[src/rtl/spi_fpga_pkg.sv]
// Shared definitions for the SPI master: FSM state encoding, SPI mode
// constants and counter widths used by the controller and its SCLK divider.
package spi_fpga_pkg;

   typedef enum logic [1:0] {
      ST_IDLE     = 2'd0,
      ST_SETUP    = 2'd1,
      ST_TRANSFER = 2'd2,
      ST_HOLD     = 2'd3
   } spi_state_e;

   // Mode constants as {CPOL, CPHA} pairs
   localparam logic [1:0] SPI_MODE0 = 2'b00;
   localparam logic [1:0] SPI_MODE1 = 2'b01;
   localparam logic [1:0] SPI_MODE2 = 2'b10;
   localparam logic [1:0] SPI_MODE3 = 2'b11;

   // Divider counts up to CLK_DIV-1 (max 254); edge counter reaches 2*32+1
   localparam int DIV_CNT_W  = 8;
   localparam int EDGE_CNT_W = 7;

   // CPHA=0 modes capture on the leading edge, CPHA=1 modes on the trailing one
   function automatic logic sample_on_leading(input logic [1:0] mode);
      return (mode == SPI_MODE0) || (mode == SPI_MODE2);
   endfunction

endpackage

[src/rtl/spi_fpga_sclk_gen.sv]
// SCLK timebase: divides the system clock by CLK_DIV while enabled, strobing
// tick_o once per CLK_DIV cycles and counting the strobes since enable.
// lead_o tells whether the strobe in progress is an odd (leading) edge.
module spi_fpga_sclk_gen
   import spi_fpga_pkg::*;
#(
   parameter int CLK_DIV = 2
) (
   input  logic                  clk_i,
   input  logic                  rst_i,
   input  logic                  en_i,
   output logic                  tick_o,
   output logic                  lead_o,
   output logic [EDGE_CNT_W-1:0] edge_cnt_o
);

   localparam logic [DIV_CNT_W-1:0] DIV_LAST = DIV_CNT_W'(CLK_DIV - 1);

   logic [DIV_CNT_W-1:0]  div_q, div_d;
   logic [EDGE_CNT_W-1:0] cnt_q, cnt_d;

   assign tick_o     = en_i && (div_q == DIV_LAST);
   assign lead_o     = ~cnt_q[0];
   assign edge_cnt_o = cnt_q;

   // Divider and strobe counter; both restart from zero whenever disabled
   always_comb begin
      div_d = div_q;
      cnt_d = cnt_q;
      if (!en_i) begin
         div_d = '0;
         cnt_d = '0;
      end else if (tick_o) begin
         div_d = '0;
         cnt_d = cnt_q + 1'b1;
      end else begin
         div_d = div_q + 1'b1;
      end
   end

   // Counter registers with synchronous reset
   always_ff @(posedge clk_i) begin
      if (rst_i) begin
         div_q <= '0;
         cnt_q <= '0;
      end else begin
         div_q <= div_d;
         cnt_q <= cnt_d;
      end
   end

endmodule

[src/rtl/spi_fpga_master_ctrl.sv]
// SPI master controller: one PACK_LENGTH-bit frame per accepted IN_START,
// IDLE -> SETUP -> TRANSFER -> HOLD, every output registered.
// Optional build macro SPI_FPGA_MASTER_LOOPBACK_EN: receive path samples the
// internal MOSI instead of the MISO pin.
module spi_fpga_master_ctrl
   import spi_fpga_pkg::*;
#(
   parameter int CPHA                       = 1,
   parameter int CPOL                       = 1,
   parameter int PACK_LENGTH                = 8,
   parameter int PACK_BIT_SEQUENCE_TRANSMIT = 1,
   parameter int PACK_BIT_SEQUENCE_RECEIVE  = 1,
   parameter int CLK_DIV                    = 2
) (
   input  logic                   IN_CLK,
   input  logic                   IN_RESET,
   input  logic                   IN_START,
   input  logic [PACK_LENGTH-1:0] IN_TRANSMIT_DATA,
   input  logic                   MISO,
   output logic                   SCLK,
   output logic                   MOSI,
   output logic                   CS,
   output logic [PACK_LENGTH-1:0] OUT_RECEIVE_DATA,
   output logic                   OUT_BUSY,
   output logic                   OUT_DONE
);

   localparam int                    N           = PACK_LENGTH;
   localparam logic                  CPOL_BIT    = 1'(CPOL);
   localparam logic [1:0]            MODE        = {1'(CPOL), 1'(CPHA)};
   localparam logic                  SAMPLE_LEAD = sample_on_leading(MODE);
   localparam logic [EDGE_CNT_W-1:0] LAST_EDGE   = EDGE_CNT_W'(2 * N - 1);

   spi_state_e state_q, state_d;
   logic       sclk_q, sclk_d, mosi_q, mosi_d, cs_q, cs_d;
   logic       busy_q, busy_d, done_q, done_d;
   logic [N-1:0] tx_q, tx_d, rx_q, rx_d, rdata_q, rdata_d;
   logic [N-1:0] tx_ord, rx_ord;
   logic         rx_bit, tick, lead;
   logic [EDGE_CNT_W-1:0] edge_cnt;

`ifdef SPI_FPGA_MASTER_LOOPBACK_EN
   logic unused_miso;
   assign unused_miso = MISO;
   assign rx_bit      = mosi_q;
`else
   assign rx_bit = MISO;
`endif

   // Shifters always move MSB-first; bit order is fixed up at the edges
   for (genvar i = 0; i < N; i++) begin : g_ord
      assign tx_ord[i] = (PACK_BIT_SEQUENCE_TRANSMIT != 0) ? IN_TRANSMIT_DATA[i]
                                                           : IN_TRANSMIT_DATA[N-1-i];
      assign rx_ord[i] = (PACK_BIT_SEQUENCE_RECEIVE != 0) ? rx_q[i] : rx_q[N-1-i];
   end

   spi_fpga_sclk_gen #(.CLK_DIV(CLK_DIV)) u_sclk_gen (
      .clk_i      (IN_CLK),
      .rst_i      (IN_RESET),
      .en_i       (state_q != ST_IDLE),
      .tick_o     (tick),
      .lead_o     (lead),
      .edge_cnt_o (edge_cnt)
   );

   // Next-state and output decode; each divider strobe in SETUP/TRANSFER is one SCLK edge
   always_comb begin
      state_d = state_q;
      sclk_d  = sclk_q;
      mosi_d  = mosi_q;
      cs_d    = cs_q;
      busy_d  = busy_q;
      done_d  = 1'b0;
      tx_d    = tx_q;
      rx_d    = rx_q;
      rdata_d = rdata_q;
      case (state_q)
         ST_IDLE: begin
            sclk_d = CPOL_BIT;
            mosi_d = 1'b0;
            if (IN_START) begin
               state_d = ST_SETUP;
               cs_d    = 1'b0;
               busy_d  = 1'b1;
               rx_d    = '0;
               tx_d    = tx_ord;
               // CPHA=0 presents the first bit before any clock edge
               if (SAMPLE_LEAD) begin
                  mosi_d = tx_ord[N-1];
                  tx_d   = {tx_ord[N-2:0], 1'b0};
               end
            end
         end
         ST_SETUP, ST_TRANSFER: begin
            if (tick) begin
               state_d = (edge_cnt == LAST_EDGE) ? ST_HOLD : ST_TRANSFER;
               sclk_d  = ~sclk_q;
               if (lead == SAMPLE_LEAD) begin
                  rx_d = {rx_q[N-2:0], rx_bit};
               end else if (lead || (edge_cnt != LAST_EDGE)) begin
                  mosi_d = tx_q[N-1];
                  tx_d   = {tx_q[N-2:0], 1'b0};
               end
            end
         end
         ST_HOLD: begin
            if (tick) begin
               state_d = ST_IDLE;
               cs_d    = 1'b1;
               busy_d  = 1'b0;
               done_d  = 1'b1;
               mosi_d  = 1'b0;
               rdata_d = rx_ord;
            end
         end
         default: state_d = ST_IDLE;
      endcase
   end

   // State and output registers; reset aborts any frame in progress
   always_ff @(posedge IN_CLK) begin
      if (IN_RESET) begin
         state_q <= ST_IDLE;
         sclk_q  <= CPOL_BIT;
         mosi_q  <= 1'b0;
         cs_q    <= 1'b1;
         busy_q  <= 1'b0;
         done_q  <= 1'b0;
         tx_q    <= '0;
         rx_q    <= '0;
         rdata_q <= '0;
      end else begin
         state_q <= state_d;
         sclk_q  <= sclk_d;
         mosi_q  <= mosi_d;
         cs_q    <= cs_d;
         busy_q  <= busy_d;
         done_q  <= done_d;
         tx_q    <= tx_d;
         rx_q    <= rx_d;
         rdata_q <= rdata_d;
      end
   end

   assign SCLK             = sclk_q;
   assign MOSI             = mosi_q;
   assign CS               = cs_q;
   assign OUT_BUSY         = busy_q;
   assign OUT_DONE         = done_q;
   assign OUT_RECEIVE_DATA = rdata_q;

endmodule

[config.mk]
export PLATFORM = asap7
export DESIGN_NAME = spi_fpga_master_ctrl
export DESIGN_NICKNAME = d
export VERILOG_FILES = /design/src/rtl/spi_fpga_pkg.sv /design/src/rtl/spi_fpga_sclk_gen.sv /design/src/rtl/spi_fpga_master_ctrl.sv
export SDC_FILE = /design/constraint.sdc
export NUM_CORES = 1
export LEC_CHECK = 0
export ABC_CLOCK_PERIOD_IN_PS = 740
export BUFFER_PORTS_ARGS = -buffer_cell BUFx2_ASAP7_75t_R
export CAP_MARGIN = 10
export CORE_MARGIN = 2.5
export CORE_UTILIZATION = 60
export CORNER = TC
export DETAILED_ROUTE_END_ITERATION = 10
export PLACE_DENSITY_LB_ADDON = 0.05
export SLEW_MARGIN = 20
export SYNTH_ARGS = -nofsm -noshare
export SYNTH_HDL_FRONTEND = slang
export SYNTH_SLANG_ARGS = --single-unit
[constraint.sdc]
# times in ps, capacitances in fF
create_clock -name IN_CLK -period 740 [get_ports IN_CLK]
set_input_delay 185 -clock IN_CLK [delete_from_list [all_inputs] [get_ports IN_CLK]]
set_output_delay 185 -clock IN_CLK [all_outputs]
set_load 0.5 [all_outputs]
==> results.sh, run 1 <==
export IMPL_ctsHoldBuffers=0
export IMPL_post_route_period_util=0.476
export IMPL_finalMaxSlewViolations=0
export IMPL_synth_flop_cell="DFFHQNx1"
export IMPL_synthesis_nets=249
export IMPL_timing_rr_end="tx_q[5]"
export IMPL_fmax_mhz=2840
export IMPL_synth_async_sr_flop_share=0
export IMPL_drc=0
export IMPL_diodes=0
export IMPL_core_rowCount=26
export IMPL_synth_seq_area_share=0.413
export IMPL_critPathRequiredTime_ps=783
export IMPL_track_usage=0.0412
export IMPL_crit_arrival_ps=395
export IMPL_final_nets=267
export IMPL_die_x_um=12.4
export IMPL_synthTopCellsByArea="DFFHQNx1 41%, AOI211x1 8.1%, AO21x1 6.7%"
export IMPL_sequentialPowerShare=0.539
export IMPL_p_leak_uw=0.0292
export IMPL_portBuffers=24
export IMPL_yosys_warnings=1
export IMPL_rsz0062_at_grt="no"
export IMPL_path_delay_family="buffers and inverters"
export IMPL_syn_area_sq_um=32.5
export IMPL_clk_path_buf_depth=2
export IMPL_synth_compound_area_share=0.261
export IMPL_coreArea_sq_um=51.2
export IMPL_holdCritStartpoint="rx_ord[5]"
export IMPL_cp_max_fo=19
export IMPL_slowest_stage="INVx1"
export IMPL_r2r_start="state_q[1]"
export IMPL_internal_power_uw=108
export IMPL_cts_sinks=46
export IMPL_setup_violations=0
export IMPL_grt_busiest_layer="M2"
export IMPL_power_density_nw_per_um2=4260
export IMPL_netlist_area_leader_share=0.413
export IMPL_clock_skew_ps=6.38
export IMPL_pwr_share_comb=0.148
export IMPL_power_switching_uw=39.9
export IMPL_peakVddDrop_mv=1.18
export IMPL_slew_headroom=0.475
export IMPL_synth_cell_type_count=34
export IMPL_grt_max_degree=40
export IMPL_via_per_inst=6.56
export IMPL_ios=25
export IMPL_hold_depth=2
export IMPL_max_stage_delay_ps=70
export IMPL_drive_gt1_frac=0.270
export IMPL_use_m4=0.0153
export IMPL_rrSetupSlack_ps=403
export IMPL_cts_setup_buffers=0
export IMPL_clock_root_buffer="BUFx2"
export IMPL_dr_total_vias=2022
export IMPL_routabilityCongestion=0.526
export IMPL_grt_overflow=0
export IMPL_ctsResizeCount=0
export IMPL_cts_buffers=5
export IMPL_cp_start_kind="input pin"
export IMPL_grt_pass1_wl_um=830
export IMPL_worstMarginPinSlew_ps=168
export IMPL_end_kind="flop"
export IMPL_pwr_share_clk=0.313
export IMPL_synthMostInstantiatedCell="DFFHQNx1"
export IMPL_yosys_area_top_type="DFFHQNx1"
export IMPL_fin_area_sq_um=34.8
export IMPL_holdPathEnd="rx_ord[6]"
export IMPL_post_synth_and_or_nand_nor_area_fraction=0.184
export IMPL_synthAdderAreaFrac=0.00449
export IMPL_start_util=0.635
export IMPL_hold_class="flop to flop"
export IMPL_die_area_sq_um=153
export IMPL_grt_pass1_vias=1821
export IMPL_final_antenna_net_count=0
export IMPL_use_m2=0.0957
export IMPL_drv_cap=0
export IMPL_die_h_um=12.4
export IMPL_worstSkewPairLatency_ps=57
export IMPL_outcome="complete, no violations"
export IMPL_synth_cells=237
export IMPL_path_cells="BUFx2, INVx1, AND2x2, AND4x1, AO21x1"
export IMPL_path_class="input pin to flop"
export IMPL_path_buf_inv=2
export IMPL_ys_top_cells_by_count="46 x DFFHQNx1, 40 x INVx1, 25 x AO21x1"
export IMPL_htree_levels=2
export IMPL_drt_iter0_markers=136
export IMPL_tns_ps=0
export IMPL_dp_hpwl_um=365
export IMPL_rr_worst_depth=4
export IMPL_synth_comb_area_leader="compound AO/OA/AOI/OAI gates"
export IMPL_post_drt_wl_per_cell_um=1.64
export IMPL_grtUsagem3=0.0738
export IMPL_synthXorXnorAreaFrac=0.0247
export IMPL_hold_viol_final=0
export IMPL_syn_area_per_cell_sq_um=0.137
export IMPL_postPlaceCellArea_sq_um=33.8
export IMPL_dr_pass1_iters=2
export IMPL_sw_frac_of_total=0.269
export IMPL_cts_tree="built"
export IMPL_period_minus_slack_ps=352
export IMPL_totalWireLength_um=506
export IMPL_area_growth_pct=7.00
export IMPL_clkTransAtPathRegs_ps=44
export IMPL_ys_seq_elements=46
==> logic make-up (layout without fill, tap and decap cells) <==
family                   after synthesis  after routing
AO/OA/AOI/OAI                         71             71
XOR/XNOR                               5              5
adder cells (fa/ha/maj)                1              1
buffers and inverters                 53             72
flip-flops                            46             46
AND/OR/NAND/NOR                       61             61
==> stage by stage <==
step                      worst slack [ps]  instances  total power [uW]  utilization  hold slack [ps]
after floorplan                        416        237               105            -             64.2
after global placement                 329        300               105        0.661             66.2
after detailed placement               328        300               105        0.661             66.1
after CTS                              392        308               148        0.679             65.6
after global routing                   382        308               152        0.679             67.5
final                                  388        308               148        0.679             65.5
==> cell type report <==
class / instances / area (sq um)
clock buffer: 7 / 0.875
fill: 292 / 16.4
sequential: 46 / 13.4
multi-input combinational: 138 / 15.4
timing repair buffer: 24 / 1.75
inverter: 40 / 1.75
clock inverter: 1 / 0.0729
tap: 52 / 1.52
==> worst max path at each step <==
stage / startpoint / to / slack (ps) / depth (start not counted)
final: IN_RESET / u_sclk_gen.edge_cnt_o[3] / 388 / 5
after global routing: MOSI / MOSI / 382 / 2
after CTS: MOSI / MOSI / 392 / 2
after detailed placement: IN_RESET / u_sclk_gen.edge_cnt_o[3] / 328 / 5
after global placement: IN_RESET / u_sclk_gen.edge_cnt_o[3] / 329 / 5
after floorplan: IN_RESET / u_sclk_gen.edge_cnt_o[3] / 416 / 5
==> state kept, by name (all words and copies together), names as in the netlist <==
signal	count
CS	1
MOSI	1
OUT_BUSY	1
OUT_DONE	1
OUT_RECEIVE_DATA	8
SCLK	1
rx_ord	8
state_q	2
tx_q	8
u_sclk_gen.div_q	8
u_sclk_gen.edge_cnt_o	7
==> routing by layer <==
layer | vias up | routed length [um]
M5 | 0 | 25
M6 | 0 | 0
M7 | - | 0
M1 | 845 | -
M3 | 85 | 227
M2 | 1073 | 218
M4 | 19 | 35
==> power groups by stage <==
stage	clock (uW)	sequential, uW	combinational (uW)
after global routing	48.9	80.0	23.2
final	46.4	79.8	22.0
after CTS	46.6	79.8	22.1
after global placement	0	83.2	21.9
after floorplan	0	82.3	23.0
after detailed placement	0	83.2	21.9
==> cell usage in the layout (no fill, tap or decap), types with 2 or more instances in the layout <==
master    netlist  routed
XOR2x2          4       4
OR3x1           4       4
AOI211x1       15      15
DFFHQNx1       46      46
NAND2x1         5       5
NAND2x2         2       2
OAI21x1         3       3
AND3x1         11      11
AO32x1          7       7
AO21x1         25      25
OA211x2        11      11
AND2x2         11      11
OR4x1           3       3
BUFx2           2      30
INVx1          40      40
AND5x1          2       2
OA21x2          2       2
AND4x1          2       2
AOI21x1         6       6
NOR2x1         15      15
OR2x2           2       2
==> worst min-delay path, delay by kind of cell (launching register included) <==
family / cells / cell delay [ps]
flip-flops: 1 / 54
AO/OA/AOI/OAI: 1 / 24
buffers and inverters: 1 / 12
(Power assumes the default switching activity.)
==> run 2, diff against run 1 <==
- ABC_CLOCK_PERIOD_IN_PS: 740 -> 369
- CORE_UTILIZATION: 60 -> 59
- clock period: 740 -> 369 ps (I/O delays scaled with it)
==> run 2 against run 1 <==
Effect of this change:
- sequential power increased by 100%
- core utilization decreased by 0.41 points
- power increased by 83%
- largest cell class unchanged
==> results.sh, run 2 (same netlist as run 1, synthesis figures left out) <==
export IMPL_outcome="complete, no violations"
export IMPL_die_h_um=12.4
export IMPL_seqCellArea_sq_um=13.4
export IMPL_wl_m3_um=231
export IMPL_cp_start_kind="flop"
export IMPL_portBuffers=24
export IMPL_clk_path_buf_depth=2
export IMPL_finalMaxSlewViolations=0
export IMPL_track_usage=0.0413
export IMPL_critPathRequiredTime_ps=425
export IMPL_dr_pass1_iters=4
export IMPL_start_util=0.630
export IMPL_r2r_start="u_sclk_gen.div_q[4]"
export IMPL_clock_root_buffer="BUFx2"
export IMPL_power_density_nw_per_um2=7790
export IMPL_grt_max_degree=19
export IMPL_m4_length_um=37
export IMPL_clkTransAtPathRegs_ps=41
export IMPL_dp_hpwl_um=380
export IMPL_ctsResizeCount=0
export IMPL_rrSetupSlack_ps=71
export IMPL_via_per_inst=6.39
export IMPL_die_x_um=12.4
export IMPL_post_drt_wl_per_cell_um=1.66
export IMPL_drv_cap=0
export IMPL_core_rowCount=26
export IMPL_dr_total_vias=1994
export IMPL_die_area_sq_um=154
export IMPL_setup_ws_ps=71.3
export IMPL_post_route_period_util=0.807
export IMPL_totalWireLength_um=517
export IMPL_hold_class="input pin to flop"
export IMPL_ctsHoldBuffers=0
export IMPL_grt_overflow=0
export IMPL_p_leak_uw=0.0292
export IMPL_final_nets=272
export IMPL_drt_iter0_markers=98
export IMPL_cts_setup_buffers=0
export IMPL_end_kind="flop"
export IMPL_holdWs_ps=54.4
export IMPL_period_minus_slack_ps=298
export IMPL_holdPathEnd="rx_ord[0]"
export IMPL_coreArea_sq_um=51.6
export IMPL_p_total_uw=271
export IMPL_grt_pass1_wl_um=828
export IMPL_cts_buffers=5
export IMPL_drc=0
export IMPL_diodes=0
export IMPL_htree_levels=2
export IMPL_path_class="flop to flop"
export IMPL_peakVddDrop_mv=1.90
export IMPL_holdCritStartpoint="MISO"
export IMPL_drive_gt1_frac=0.281
export IMPL_worstMarginPinSlew_ps=118
export IMPL_grt_pass1_vias=1832
export IMPL_cp_max_fo=14
export IMPL_hold_depth=2
export IMPL_timing_rr_end="state_q[1]"
export IMPL_rsz0062_at_grt="no"
export IMPL_final_cell_mix="46 x DFFHQNx1, 40 x INVx1, 29 x BUFx2"
export IMPL_wl_m2_um=223
export IMPL_fill_cells=286
export IMPL_hold_viol_final=0
export IMPL_tns_ps=0
export IMPL_layout_commonest_cell="DFFHQNx1"
export IMPL_slew_headroom=0.632
export IMPL_cts_tree="built"
export IMPL_worstSkewPairLatency_ps=55
export IMPL_place_ws_ps=77.0
export IMPL_highest_layer="M5"
export IMPL_cts_sinks=46
export IMPL_final_antenna_net_count=0
export IMPL_routabilityCongestion=0.532
export IMPL_crit_arrival_ps=354
export IMPL_ios=25
export IMPL_clock_skew_ps=5.52
export IMPL_setup_violations=0
export IMPL_rr_worst_depth=5
export IMPL_multiInputGateArea_sq_um=15.4
export IMPL_area_growth_pct=7.14
export IMPL_fmax_mhz=3360
==> run 2: cell count changes in the layout (fill, tap and decap cells not counted), sizes merged <==
| cell | delta |
|---|---|
| BUF | +4 |
==> run 2: final cells by class <==
class                           count  area share
Tap cell                           52      0.0436
Sequential cell                    46       0.385
Multi-Input combinational cell    138       0.442
Inverter                           40      0.0503
Timing Repair Buffer               29      0.0628
Clock inverter                      1     0.00209
Clock buffer                        6      0.0138
==> run 2: power breakdown <==
group / internal [uW] / switching (uW)
Clock: 20.0 / 45.9
Sequential: 155 / 5.24
Combinational: 18.7 / 26.4
==> run 2: through the flow <==
stage / std cells / util / instance area (sq um)
after floorplan: 237 / - / 32.5
final: 312 / 0.675 / 34.8
after global routing: 312 / 0.675 / 34.8
after CTS: 312 / 0.675 / 34.8
after detailed placement: 305 / 0.664 / 34.2
after global placement: 305 / 0.664 / 34.2
==> run 2: worst max-delay path, cell delays in order (launching register included) <==
cell,delay (ps)
DFFHQNx1,76
AND4x1,43
AND5x2,65
BUFx3,44
NAND2x2,21
OA211x2,47
==> run 2: worst max path at each step <==
| stage | start | endpoint | depth (start not counted) |
|---|---|---|---|
| 2_1_floorplan | u_sclk_gen.div_q[4] | u_sclk_gen.edge_cnt_o[6] | 6 |
| 3_3_place_gp | state_q[1] | state_q[1] | 5 |
| 3_5_place_dp | state_q[1] | state_q[1] | 5 |
| 4_1_cts | state_q[0] | state_q[1] | 5 |
| 5_1_grt | state_q[1] | OUT_RECEIVE_DATA[1] | 5 |
| 6_report | u_sclk_gen.div_q[4] | state_q[1] | 5 |
==> run 2: routing by layer <==
metal / track usage / vias to the layer above
M1: - / 854
M2: 0.0979 / 1046
M3: 0.0736 / 75
M4: 0.0152 / 19
M5: 0.0152 / 0
M6: 0 / 0
M7: 0 / -
==> run 3, diff against run 2 <==
- ABC_AREA: unset -> 1
- ABC_CLOCK_PERIOD_IN_PS: 369 -> 270
- CORE_UTILIZATION: 59 -> 54
- clock period: 369 -> 270 ps (I/O delays scaled with it)
==> run 3 against run 2 <==
Effect of this change:
- sequential power grew 32%
- clock-buffer cell count stayed put
- cell count up 32%
- sequential cell count unchanged
- non-clock buffer count is 16 higher
- worst hold slack got worse by 5.9 ps
- critical path depth grew 2
- register-to-register slack got worse by 61 ps
- synthesized area up 21%
- largest cell class unchanged
- critical path type unchanged
==> results.sh, run 3 <==
export IMPL_cts_tree="built"
export IMPL_clock_skew_ps=5.46
export IMPL_synth_async_sr_flop_share=0
export IMPL_synthesis_nets=328
export IMPL_fmax_mhz=3850
export IMPL_ctsResizeCount=0
export IMPL_multiInputGateArea_sq_um=22.0
export IMPL_synth_seq_area_share=0.341
export IMPL_cts_sinks=46
export IMPL_final_antenna_net_count=0
export IMPL_layout_commonest_cell="OAI21x1"
export IMPL_yosys_warnings=1
export IMPL_post_drt_wl_per_cell_um=1.61
export IMPL_final_cell_mix="48 x OAI21x1, 47 x INVx1, 46 x DFFHQNx1"
export IMPL_dr_total_vias=2528
export IMPL_wl_m2_um=274
export IMPL_place_ws_ps=5.54
export IMPL_htree_levels=2
export IMPL_path_class="flop to flop"
export IMPL_dr_pass1_iters=2
export IMPL_critPathRequiredTime_ps=313
export IMPL_wl_m3_um=324
export IMPL_ctsHoldBuffers=0
export IMPL_routabilityCongestion=0.537
export IMPL_die_h_um=13.5
export IMPL_end_kind="flop"
export IMPL_holdWs_ps=48.5
export IMPL_power_density_nw_per_um2=8420
export IMPL_tns_ps=0
export IMPL_clkTransAtPathRegs_ps=39
export IMPL_m4_length_um=48
export IMPL_ios=25
export IMPL_setup_violations=0
export IMPL_worstMarginPinSlew_ps=85.0
export IMPL_coreArea_sq_um=68.7
export IMPL_cp_start_kind="flop"
export IMPL_crit_arrival_ps=302
export IMPL_clk_path_buf_depth=2
export IMPL_period_minus_slack_ps=260
export IMPL_finalMaxSlewViolations=0
export IMPL_syn_area_per_cell_sq_um=0.125
export IMPL_grt_max_degree=14
export IMPL_via_per_inst=6.12
export IMPL_ys_seq_elements=46
export IMPL_synthTopCellsByArea="DFFHQNx1 34%, OAI21x1 14%, AOI21x1 8.6%"
export IMPL_outcome="complete, no violations"
export IMPL_start_util=0.573
export IMPL_drv_cap=0
export IMPL_die_area_sq_um=183
export IMPL_netlist_area_leader_share=0.341
export IMPL_clock_root_buffer="BUFx2"
export IMPL_hold_class="input pin to flop"
export IMPL_track_usage=0.0467
export IMPL_cp_max_fo=10
export IMPL_ys_top_cells_by_count="48 x OAI21x1, 47 x INVx1, 46 x DFFHQNx1"
export IMPL_hold_viol_final=0
export IMPL_fill_cells=400
export IMPL_p_leak_uw=0.0389
export IMPL_syn_area_sq_um=39.4
export IMPL_synth_cells=316
export IMPL_portBuffers=24
export IMPL_post_route_period_util=0.961
export IMPL_setup_ws_ps=10.4
export IMPL_grt_overflow=0
export IMPL_drive_gt1_frac=0.241
export IMPL_synth_cell_type_count=28
export IMPL_worstSkewPairLatency_ps=55
export IMPL_synth_flop_cell="DFFHQNx1"
export IMPL_die_x_um=13.5
export IMPL_peakVddDrop_mv=2.54
export IMPL_area_growth_pct=11.5
export IMPL_synthMostInstantiatedCell="OAI21x1"
export IMPL_final_nets=366
export IMPL_drc=0
export IMPL_grt_pass1_wl_um=1130
export IMPL_yosys_area_top_type="DFFHQNx1"
export IMPL_dp_hpwl_um=511
export IMPL_totalWireLength_um=665
export IMPL_drt_iter0_markers=40
export IMPL_diodes=0
export IMPL_seqCellArea_sq_um=13.4
export IMPL_core_rowCount=30
export IMPL_grt_pass1_vias=2396
export IMPL_slew_headroom=0.734
export IMPL_cts_buffers=5
-- run 3: changes by cell type in the layout (fill, tap and decap cells not counted), moves of 4 or more --
cell      before  now
AND3x1        11   19
AO21x1        25    2
AO32x1         7    0
AOI211x1      15    1
AOI21x1        6   29
BUFx3          5   18
INVx1         40   47
NAND2x1        5   31
NAND3x1        1   12
NOR2x1        15   29
NOR2x2         0    5
OA211x2       11    0
OAI21x1        3   48
OR3x1          4    0
-- run 3: cells by family after synthesis --
kind of cell              after synthesis  share of synthesized area
AOI/OAI and AO/OA                      83                      0.245
xor gates and xnor gates                4                     0.0163
buffers and inverters                  68                      0.102
DFF                                    46                      0.341
and+or+nand+nor                       115                      0.297
-- run 3: layer usage --
layer | part of all wire | track usage
M7 | 0 | 0
M6 | 0 | 0
M5 | 0.029 | 0.0127
M4 | 0.072 | 0.0188
M3 | 0.49 | 0.0929
M2 | 0.41 | 0.102
-- run 3: final timing paths --
| kind | startpoint | endpoint | slack (ps) | cells after the start |
|---|---|---|---|---|
| max | state_q[1] | OUT_RECEIVE_DATA[5] | 10 | 7 |
| min | MISO | rx_ord[0] | 49 | 4 |
| max reg2reg | state_q[1] | OUT_RECEIVE_DATA[5] | 10 | 7 |
| min reg2reg | u_sclk_gen.edge_cnt_o[3] | u_sclk_gen.edge_cnt_o[3] | 53 | 1 |
-- run 3: timing repair --
item	in CTS	in global routing
setup endpoints to repair	2	13
gates cloned	0	0
pin swaps	1	2
setup buffers	0	3
-- run 3: per-stage QoR --
stage	area (sq um)	total power (uW)	std cells	utilization
finish	43.9	370	413	0.639
global route	43.9	382	413	0.639
CTS	43.5	369	410	0.634
detailed placement	43.1	291	404	0.627
global placement	43.1	290	404	0.627
floorplan	39.4	281	316	-
-- run 3: power breakdown --
part	switching [uW]	total, uW	internal [uW]
Sequential	4.02	211	207
Combinational	47.2	72.0	24.8
Clock	60.7	86.6	25.9
-- run 3: worst max-delay path, stage by stage (launching register included) --
cell      delay (ps)
DFFHQNx1          77
AND2x6            37
INVx3             15
NAND2x1           20
NOR2x1            25
BUFx3             34
AND3x1            23
NOR2x1            12
-- run 3: area by class of cell --
| class | instances | share of cell area |
|---|---|---|
| Sequential cell | 46 | 0.305 |
| Inverter | 54 | 0.0581 |
| Tap cell | 60 | 0.0398 |
| Clock buffer | 6 | 0.0110 |
| Multi-Input combinational cell | 202 | 0.500 |
| Timing Repair Buffer | 45 | 0.0857 |
